### src/rtl/eth_frame_gen_pkg.sv
// Shared types and constants for the Ethernet frame generator.
// Byte offsets describe the fixed header that precedes the LFSR payload.
package eth_frame_gen_pkg;

    typedef enum logic [1:0] {
        ST_IDLE,
        ST_FRAME,
        ST_GAP,
        ST_DONE
    } state_t;

    localparam logic [15:0] OFF_DST     = 16'd0;
    localparam logic [15:0] OFF_SRC     = 16'd6;
    localparam logic [15:0] OFF_TYPE    = 16'd12;
    localparam logic [15:0] OFF_TS      = 16'd14;
    localparam logic [15:0] OFF_SEQ     = 16'd22;
    localparam logic [15:0] OFF_PAYLOAD = 16'd26;

    // Galois form of x^32+x^22+x^2+x+1, shifting towards bit 0
    localparam logic [31:0] LFSR_POLY = 32'h80200003;

    function automatic logic [31:0] lfsr_advance(input logic [31:0] v);
        return (v >> 1) ^ (v[0] ? LFSR_POLY : 32'h0);
    endfunction

endpackage

### src/rtl/eth_frame_gen_lfsr.sv
// 32-bit Galois LFSR for frame payload; a zero seed is replaced by 1 so the
// register can never lock up in the all-zero state.
module eth_frame_gen_lfsr
    import eth_frame_gen_pkg::*;
(
    input  logic        clk,
    input  logic        rst_n,
    input  logic        load,
    input  logic [31:0] seed,
    input  logic        step,
    output logic [31:0] value
);

    always_ff @(posedge clk) begin
        if (!rst_n) begin
            value <= 32'd1;
        end else if (load) begin
            value <= (seed == 32'd0) ? 32'd1 : seed;
        end else if (step) begin
            value <= lfsr_advance(value);
        end
    end

endmodule

### src/rtl/eth_frame_gen.sv
// Byte-wide AXI4-Stream Ethernet frame generator: header, timestamp, sequence
// number and LFSR payload, with programmable length, inter-frame gap and count.
module eth_frame_gen
    import eth_frame_gen_pkg::*;
#(
    parameter int unsigned C_MIN_LENGTH = 60,
    parameter int unsigned C_MAX_LENGTH = 1514
) (
    input  logic        clk,
    input  logic        rst_n,
    input  logic        enable,
    input  logic [63:0] current_time,
    input  logic        time_running,
    input  logic [15:0] cfg_frame_length,
    input  logic [31:0] cfg_gap,
    input  logic [31:0] cfg_frame_count,
    input  logic [47:0] cfg_dst_mac,
    input  logic [47:0] cfg_src_mac,
    input  logic [15:0] cfg_ethertype,
    input  logic [31:0] cfg_seed,
    output logic [7:0]  m_axis_tdata,
    output logic        m_axis_tvalid,
    output logic        m_axis_tlast,
    input  logic        m_axis_tready,
    output logic [63:0] frames_sent,
    output logic        busy,
    output logic        done
);

    localparam logic [15:0] MIN_LEN = 16'(C_MIN_LENGTH);
    localparam logic [15:0] MAX_LEN = 16'(C_MAX_LENGTH);

    state_t      state;
    logic        tvalid_r;
    logic        done_r;
    logic [63:0] frames_cnt;
    logic [15:0] idx;
    logic [31:0] gap_cnt;
    logic [31:0] seq;
    logic [31:0] run_cnt;

    logic [15:0] len_lat;
    logic [31:0] gap_lat;
    logic [47:0] dst_lat;
    logic [47:0] src_lat;
    logic [15:0] type_lat;
    logic [63:0] ts_lat;

    logic [31:0]  lfsr_value;
    logic         unused_lfsr_hi;
    logic         hs;
    logic         last_byte;
    logic         run_start;
    logic         start_frame;
    logic [207:0] hdr_vec;
    logic [207:0] hdr_shift;

    function automatic logic [15:0] clamp_len(input logic [15:0] l);
        if (l < MIN_LEN) return MIN_LEN;
        if (l > MAX_LEN) return MAX_LEN;
        return l;
    endfunction

    assign hs          = tvalid_r & m_axis_tready;
    assign last_byte   = (idx == len_lat - 16'd1);
    assign run_start   = (state == ST_IDLE) && enable && time_running;
    assign start_frame = run_start ||
                         ((state == ST_GAP) && (gap_cnt == 32'd0) && enable && time_running);

    eth_frame_gen_lfsr u_lfsr (
        .clk   (clk),
        .rst_n (rst_n),
        .load  (run_start),
        .seed  (cfg_seed),
        .step  (hs && (idx >= OFF_PAYLOAD)),
        .value (lfsr_value)
    );

    assign unused_lfsr_hi = ^lfsr_value[31:8];

    always_ff @(posedge clk) begin
        if (!rst_n) begin
            state      <= ST_IDLE;
            tvalid_r   <= 1'b0;
            done_r     <= 1'b0;
            frames_cnt <= 64'd0;
            idx        <= 16'd0;
            gap_cnt    <= 32'd0;
            seq        <= 32'd0;
            run_cnt    <= 32'd0;
        end else begin
            case (state)
                ST_IDLE: begin
                    if (run_start) begin
                        state    <= ST_FRAME;
                        tvalid_r <= 1'b1;
                        idx      <= 16'd0;
                        seq      <= 32'd0;
                        run_cnt  <= 32'd0;
                    end
                end
                ST_FRAME: begin
                    if (hs) begin
                        if (last_byte) begin
                            frames_cnt <= frames_cnt + 64'd1;
                            seq        <= seq + 32'd1;
                            run_cnt    <= run_cnt + 32'd1;
                            tvalid_r   <= 1'b0;
                            idx        <= 16'd0;
                            gap_cnt    <= gap_lat;
                            if ((cfg_frame_count != 32'd0) &&
                                (run_cnt + 32'd1 == cfg_frame_count)) begin
                                state  <= ST_DONE;
                                done_r <= 1'b1;
                            end else if (!enable) begin
                                state <= ST_IDLE;
                            end else begin
                                state <= ST_GAP;
                            end
                        end else begin
                            idx <= idx + 16'd1;
                        end
                    end
                end
                ST_GAP: begin
                    // Expired gap holds here while enabled but the timer is stopped
                    if (gap_cnt != 32'd0) begin
                        gap_cnt <= gap_cnt - 32'd1;
                    end else if (!enable) begin
                        state <= ST_IDLE;
                    end else if (time_running) begin
                        state    <= ST_FRAME;
                        tvalid_r <= 1'b1;
                        idx      <= 16'd0;
                    end
                end
                ST_DONE: begin
                    if (!enable) begin
                        state  <= ST_IDLE;
                        done_r <= 1'b0;
                    end
                end
                default: state <= ST_IDLE;
            endcase
        end
    end

    // Per-frame snapshot of configuration and time; pure data, no reset needed
    always_ff @(posedge clk) begin
        if (start_frame) begin
            len_lat  <= clamp_len(cfg_frame_length);
            gap_lat  <= cfg_gap;
            dst_lat  <= cfg_dst_mac;
            src_lat  <= cfg_src_mac;
            type_lat <= cfg_ethertype;
            ts_lat   <= current_time;
        end
    end

    assign hdr_vec   = {dst_lat, src_lat, type_lat, ts_lat, seq};
    assign hdr_shift = hdr_vec << {idx[4:0], 3'b000};

    always_comb begin
        m_axis_tdata = 8'h00;
        if (tvalid_r) begin
            m_axis_tdata = (idx < OFF_PAYLOAD) ? hdr_shift[207:200] : lfsr_value[7:0];
        end
    end

    assign m_axis_tvalid = tvalid_r;
    assign m_axis_tlast  = tvalid_r & last_byte;
    assign frames_sent   = frames_cnt;
    assign busy          = (state != ST_IDLE);
    assign done          = done_r;

endmodule

### config.mk
export PLATFORM = ihp-sg13g2
export DESIGN_NAME = eth_frame_gen
export DESIGN_NICKNAME = d
export VERILOG_FILES = /design/src/rtl/eth_frame_gen_pkg.sv /design/src/rtl/eth_frame_gen_lfsr.sv /design/src/rtl/eth_frame_gen.sv
export SDC_FILE = /design/constraint.sdc
export NUM_CORES = 1
export LEC_CHECK = 0
export ABC_CLOCK_PERIOD_IN_PS = 2650
export BUFFER_PORTS_ARGS = -buffer_cell sg13g2_buf_2
export CAP_MARGIN = 25
export CORE_MARGIN = 20
export CORE_UTILIZATION = 40
export DETAILED_ROUTE_END_ITERATION = 8
export HOLD_SLACK_MARGIN = 0.05
export PLACE_DENSITY_LB_ADDON = 0.12
export SYNTH_ARGS = -nofsm -noshare
export SYNTH_HDL_FRONTEND = slang
export SYNTH_SLANG_ARGS = --single-unit
### constraint.sdc
create_clock -name clk -period 2.65 [get_ports clk]
set_input_delay 0.3975 -clock clk [delete_from_list [all_inputs] [get_ports clk]]
set_output_delay 0.3975 -clock clk [all_outputs]
set_load 0.01 [all_outputs]
==> metrics.txt, run 1 <==
Design Power 20.4 mW; P&R area growth vs syn 17.0%; Die ar. 0.145 mm^2; Main synth FF type dfrbpq_1; GPL Wtd Cong 0.579; RSZ-0062 raised after global routing no; sw frac 0.209; pins over their fanout limit 0; Sw Pwr 4.27 mW; Post-route DRC 0; Final setup viols 0; CTS tree built; period utilization 0.914; cell internal pwr 16.2 mW; most frequent cells in the layout dfrbpq_1 (436), tiehi (436), buf_2 (392); synthesized flop and latch total 436; skew final 12.4 ps; Vias/cell 5.93; Tot GR Track Use 0.0921; Max Cap Viol 0; share of layout cells above drive strength 1 0.147; Tightest Pin Transition 561 ps; Die Ht 381 um; # Taps 0; router iterations before antenna repair 5; WP data arrival 2590 ps; Clock power frac 0.273; synth unique cells 41; warnings from Yosys 1; post-synthesis sequential area ratio 0.459; width of the die 381 um; initial core utilization 0.406; Combinational Power Share 0.169; max_slew headroom 0.776; CTS max path bufs 3; initial antenna violation count 0; Tmin final 2420 ps; CTS H-tree lvls 3; clock root buffer master buf_16; DRT Wirelength 106,000 um; vias in the first global route 21,204; critical path endpoint category register; post_cts resized 0; Max VDD drop 7.64 mV; Post-Syn Instances 2,607; WL per Instance 31.0 um; Crit path required time 2820 ps; clock sink count 436; final net count 3,698; grt total ovfl 0; total number of vias 20,207; leakage power 4040 nW; PD cells 376 mW/mm^2; diode count 0; DRT antenna net count 0; sequential power share 0.558; TNS Setup 0 ps; IO Pins 369; mux contribution to synthesized area 0.152; Hold WS 271 ps; Detailed Place HPWL 85,700 um; first-pass GRT wire length 156,000 um; largest net degree at the start of global routing 9; Worst-path clk slew 30 ps; Syn Area/Cell 17.9 um^2; status finished clean; CTS Buf Count 64; CP startpoint kind register; Skew-Pair Late Insertion Delay 300 ps; xor/xnor share of the synthesized area 0.0234; Setup Buffers After CTS 0; fmax 413 MHz; I/O Buffers 368; largest family of logic cells by synthesized area simple AND/OR/NAND/NOR gates; post-synthesis cell area 0.0465 mm^2; simple-gate area share of the yosys netlist 0.209; cts hold-fix bufs 0; critical path fanouts, max 8; compound-cell area share of the yosys netlist 0.0748; Fin. Hold Viols 0; HP Class in -> reg; Site Rows 89; CORE AREA 0.115 mm^2; fin. max-slew vios 0; Setup Crit Path Kind reg -> reg; DR iter-0 viols 935
## sequential cells by signal, summed over array words and instances, names as in the netlist
name           flops
done               1
gap_lat           32
type_lat          16
u_lfsr.value      32
ts_lat            64
idx               16
gap_cnt           32
m_axis_tvalid      1
dst_lat           48
seq               32
len_lat           16
state              2
run_cnt           32
src_lat           48
frames_sent       64
## power groups by stage
stage / Sequential [mW] / Combinational [mW] / Clock, mW
finish: 11.4 / 3.46 / 5.58
detailed placement: 11.5 / 3.45 / 0
CTS: 11.4 / 3.46 / 5.66
global placement: 11.5 / 3.41 / 0
floorplan: 11.2 / 2.92 / 0
global route: 11.5 / 3.82 / 5.88
## metal layers
layer	routed length [um]	part of all wire	GRT usage	up-vias
Metal4	2210	0.021	0.00145	3
Metal5	12	0.00011	0	-
Metal2	54500	0.52	0.217	9108
Metal1	-	-	-	10725
Metal3	48800	0.46	0.156	371
## cells in the mapped netlist, types with 33 or more instances
cell type	instances	area (um^2)
nand2b_1	56	508
buf_2	66	599
mux4_1	48	1830
nand2_1	162	1180
nor4_1	42	457
nor2_1	210	1520
mux2_1	289	5240
buf_1	155	1120
o21ai_1	185	1680
a21o_1	33	419
buf_8	46	1090
nand4_1	104	1130
nand3_1	99	898
xnor2_1	47	682
or4_1	34	494
inv_1	62	337
dfrbpq_1	436	21400
buf_4	43	624
and2_1	88	798
nor3_1	76	689
a21oi_1	93	844
## per-stage QoR
step	setup slack, ps	utilization	area (um^2)	instances
after CTS	104	0.475	54400	3405
after detailed placement	228	0.449	51500	3339
after global routing	17.6	0.475	54400	3405
after global placement	311	0.449	51500	3339
after floorplan	792	-	49700	3042
final	228	0.475	54400	3405
## critical path, stage by stage (launching register included)
cell	delay, ps
dfrbpq_1	230
nor4_2	300
nand4_1	240
xnor2_1	150
o21ai_1	250
buf_1	220
buf_1	170
buf_1	180
nand4_1	140
buf_1	170
or3_1	160
a21oi_1	80
## worst paths after layout
check	start	to	slack, ps	cells past startpoint
setup reg to reg	len_lat[0]	frames_sent[20]	230	11
hold reg to reg	len_lat[15]	len_lat[15]	290	1
hold / removal	cfg_gap[13]	gap_lat[13]	270	3
setup / recovery	len_lat[0]	frames_sent[20]	230	11
## cells by family after synthesis
kind of cell | Yosys count
DFF | 436
AOI/OAI and AO/OA | 355
other | 1
buffers and inverters | 374
muxes | 337
and+or+nand+nor | 1029
xor gates and xnor gates | 75
## layout make-up
class / count / area [um^2]
repair buffers: 608 / 5250
clock buffers: 65 / 2950
multi-input cells: 1796 / 21400
inverters: 63 / 345
tie cells: 436 / 3160
fillers: 6787 / 60200
clock inverters: 1 / 10.9
flip-flops and latches: 436 / 21400
No activity file was read; power rests on OpenSTA's default activity.
==> inputs of run 2 (changes only) <==
CORE_UTILIZATION = 56   (was 40)
==> metrics.txt, run 2 (synthesis gave the netlist of run 1 again) <==
RSZ-0062 raised after global routing no; period utilization 0.930; area of the multi-input gates 0.0213 mm^2; most frequent cells in the layout dfrbpq_1 (436), tiehi (436), buf_2 (389); Detailed Place HPWL 80,700 um; CTS Buf Count 64; CORE AREA 0.0816 mm^2; I/O Buffers 368; Fin. Hold Viols 0; status finished clean; leakage power 2030 nW; # Taps 0; grt Metal4 use 0.00249; TNS Setup 0 ps; Tmin final 2460 ps; critical path endpoint category primary output; largest net degree at the start of global routing 9; CP cell instances buf_1, buf_1, mux4_1, nand2b_1, a21oi_1, a21oi_1, o21ai_1, mux2_1, and2_1, buf_2; final non-filler cell total 3,410; vias in the first global route 21,283; Skew-Pair Late Insertion Delay 290 ps; placed insts 3,336; Final setup viols 0; Max VDD drop 8.40 mV; Placement Cell Area 0.0514 mm^2; busiest grt layer Metal2; FILL cells 3,905; Setup Crit Path Kind reg -> out; Die ar. 0.108 mm^2; P&R area growth vs syn 17.1%; grt total ovfl 0; final core utilization 0.667; share of layout cells above drive strength 1 0.147; Buffers & Inverters on Critical Path 3; WL per Instance 29.1 um; Crit path required time 2250 ps; width of the die 328 um; fmax 406 MHz; GPL Wtd Cong 0.592; WP data arrival 2070 ps; max_slew headroom 0.819; diode count 0; Post-route DRC 0; first-pass GRT wire length 151,000 um; Tot GR Track Use 0.118; router iterations before antenna repair 5; DRT antenna net count 0; clock sink count 436; DRT Wirelength 99,400 um; critical path fanouts, max 8; CP startpoint kind register; Die Ht 328 um; PD cells 375 mW/mm^2; Vias/cell 6.09; Worst path top cell family by delay buffers and inverters; global-route Metal2 utilization 0.282; HP Class in -> reg; final net count 3,703; CTS H-tree lvls 3; pins over their fanout limit 0; fin. max-slew vios 0; skew final 7.38 ps; slowest CP cell buf_1; CTS tree built; clock root buffer master buf_16; CTS max path bufs 3; design area 0.0545 mm^2; IO Pins 369; DR iter-0 viols 1,137; Worst-path clk slew 30 ps; Site Rows 75; initial core utilization 0.570; Tightest Pin Transition 455 ps; Register Area 0.0214 mm^2; initial antenna violation count 0; total number of vias 20,758; GR Util Metal3 0.194; Slowest Stage Delay on Critical Path 290 ps; Max Cap Viol 0
## run 2: timing repair
item,CTS,global route
endpoints found under the setup margin,0,63
setup buffers,0,8
hold buffers,0,0
gates resized for setup,0,8
## run 2: layout make-up
class,count,area share
Clock buffer,65,0.0541
Timing Repair Buffer,613,0.0974
Sequential cell,436,0.392
Inverter,63,0.00633
Clock inverter,1,0.000200
Multi-Input combinational cell,1796,0.392
Tie cell,436,0.0581
## run 2: layer usage
metal / part of all wire / routed length [um]
Metal2: 0.51 / 50200
Metal3: 0.46 / 45900
Metal4: 0.031 / 3080
Metal5: 0.0019 / 188
## run 2: worst paths after layout
check | endpoint | from | slack (ps) | cells past startpoint
setup / recovery | m_axis_tdata[1] | idx[2] | 190 | 10
hold / removal | gap_lat[30] | cfg_gap[30] | 280 | 3
setup reg to reg | frames_sent[41] | len_lat[0] | 270 | 12
hold reg to reg | len_lat[15] | len_lat[15] | 280 | 1
## run 2: power by group
group / internal, mW / total [mW] / switching [mW]
sequential: 10.8 / 11.4 / 0.595
clock: 3.57 / 5.51 / 1.94
combinational: 1.77 / 3.50 / 1.73
total: 16.2 / 20.4 / 4.27
## run 2: per-stage QoR
stage / setup WS, ps / hold WS [ps] / total power [mW]
6_report: 185 / 278 / 20.4
4_1_cts: 38.3 / 226 / 20.5
3_3_place_gp: 260 / 276 / 14.8
2_1_floorplan: 792 / 263 / 14.1
5_1_grt: 7.36 / 225 / 21.1
3_5_place_dp: 147 / 278 / 15.0
## run 2: tightest hold or removal path, stage by stage
cell	delay, ps
buf_2	60
nand2_1	30
o21ai_1	40
==> inputs of run 3 (changes only) <==
PLACE_DENSITY = 0.79   (was not set)
PLACE_DENSITY_LB_ADDON = not set   (was 0.12)
RECOVER_POWER = 50   (was not set)
==> metrics.txt, run 3 (synthesis gave the netlist of run 1 again) <==
status finished clean; cts hold-fix bufs 0; CTS Buf Count 64; TNS Setup 0 ps; CTS H-tree lvls 3; Fin. Hold Viols 0; grt total ovfl 0; CTS tree built; Max VDD drop 11.9 mV; skew final 8.79 ps; Final setup viols 0; IO Pins 369; leakage power 2060 nW; Hold WS 291 ps; initial antenna violation count 0; CP startpoint kind register; critical path fanouts, max 8; diode count 0; DRT antenna net count 0; cell internal pwr 16.2 mW; first-pass GRT wire length 153,000 um; share of layout cells above drive strength 1 0.124; RSZ-0062 raised after global routing no; clock root buffer master buf_16; router iterations before antenna repair 5; sequential power share 0.559; FILL cells 3,848; Post-route DRC 0; Crit path required time 2820 ps; period utilization 0.940; Tightest Pin Transition 508 ps; WL per Instance 29.9 um; Max Cap Viol 0; Vias/cell 6.19; design area 0.0542 mm^2; DRT Wirelength 102,000 um; Sw Pwr 4.30 mW; Site Rows 75; Tmin final 2490 ps; HP Class reg -> reg; Die Ht 328 um; final non-filler cell total 3,399; Tot GR Track Use 0.121; fin. max-slew vios 0; Combinational Power Share 0.171; pins over their fanout limit 0; Place WS 162 ps; Clock power frac 0.270; Placement Cell Area 0.0514 mm^2; max_slew headroom 0.797; WP data arrival 2660 ps; CORE AREA 0.0816 mm^2; placed insts 3,325; # Taps 0; I/O Buffers 368; fmax 402 MHz; sw frac 0.210; clock sink count 436; total number of vias 21,052; fin worst setup slack 160 ps; vias in the first global route 21,242; Skew-Pair Late Insertion Delay 290 ps; GPL Wtd Cong 0.585; PD cells 377 mW/mm^2; largest net degree at the start of global routing 9; DR iter-0 viols 1,355; most frequent cells in the layout dfrbpq_1 (436), tiehi (436), buf_2 (320); Die ar. 0.108 mm^2; initial core utilization 0.570; final net count 3,692; Setup Crit Path Kind reg -> reg; CTS max path bufs 3; width of the die 328 um; critical path endpoint category register; Detailed Place HPWL 82,400 um; P&R area growth vs syn 16.5%; Worst-path clk slew 30 ps
-- run 3: changes by cell type in the layout (fill, tap and decap cells not counted), sizes merged --
cell	change
buf	-11
-- run 3: power groups by stage --
stage	combinational, mW	sequential (mW)	clock (mW)
5_1_grt	3.80	11.6	5.79
4_1_cts	3.48	11.5	5.55
6_report	3.51	11.4	5.52
3_3_place_gp	3.34	11.4	0
2_1_floorplan	2.92	11.2	0
3_5_place_dp	3.44	11.5	0
-- run 3: area by class of cell --
class / count / area, um^2 / area share
clock buffers: 65 / 2950 / 0.0544
clock inverters: 1 / 10.9 / 0.000201
inverters: 63 / 345 / 0.00636
multi-input cells: 1796 / 21300 / 0.393
flip-flops and latches: 436 / 21400 / 0.394
tie cells: 436 / 3160 / 0.0583
repair buffers: 602 / 5070 / 0.0935
-- run 3: final timing paths --
path / from / to / slack [ps] / depth (start not counted)
max reg2reg: gap_cnt[13] / ts_lat[52] / 160 / 9
min: len_lat[15] / len_lat[15] / 290 / 1
max: gap_cnt[13] / ts_lat[52] / 160 / 9
min reg2reg: len_lat[15] / len_lat[15] / 290 / 1
-- run 3: worst max-delay path, cell delays in order, from the launching register on --
cell and delay (ps):
dfrbpq_1 210, nor3_1 230, nand3_1 230, nor4_2 350, nand2b_1 250, a21oi_2 200
buf_1 220, buf_1 190, buf_1 260, mux2_1 230
-- run 3: repair_timing --
item                                    CTS  global route
endpoints found under the hold margin     0             0
resized for setup                         0             4
endpoints found under the setup margin    0            53
setup buffers                             0             8
-- run 3: layer usage --
metal   vias to the layer above  wire length (um)  global-route usage
Metal5                        -                96                   0
Metal4                        8              4030             0.00392
Metal2                     9618             52300               0.297
Metal1                    10714                 -                   -
Metal3                      712             45300               0.192
-- run 3: per-stage QoR --
| stage | utilization | power (mW) |
|---|---|---|
| global placement | 0.629 | 14.8 |
| CTS | 0.666 | 20.5 |
| detailed placement | 0.629 | 15.0 |
| floorplan | - | 14.1 |
| finish | 0.664 | 20.5 |
| global route | 0.664 | 21.2 |
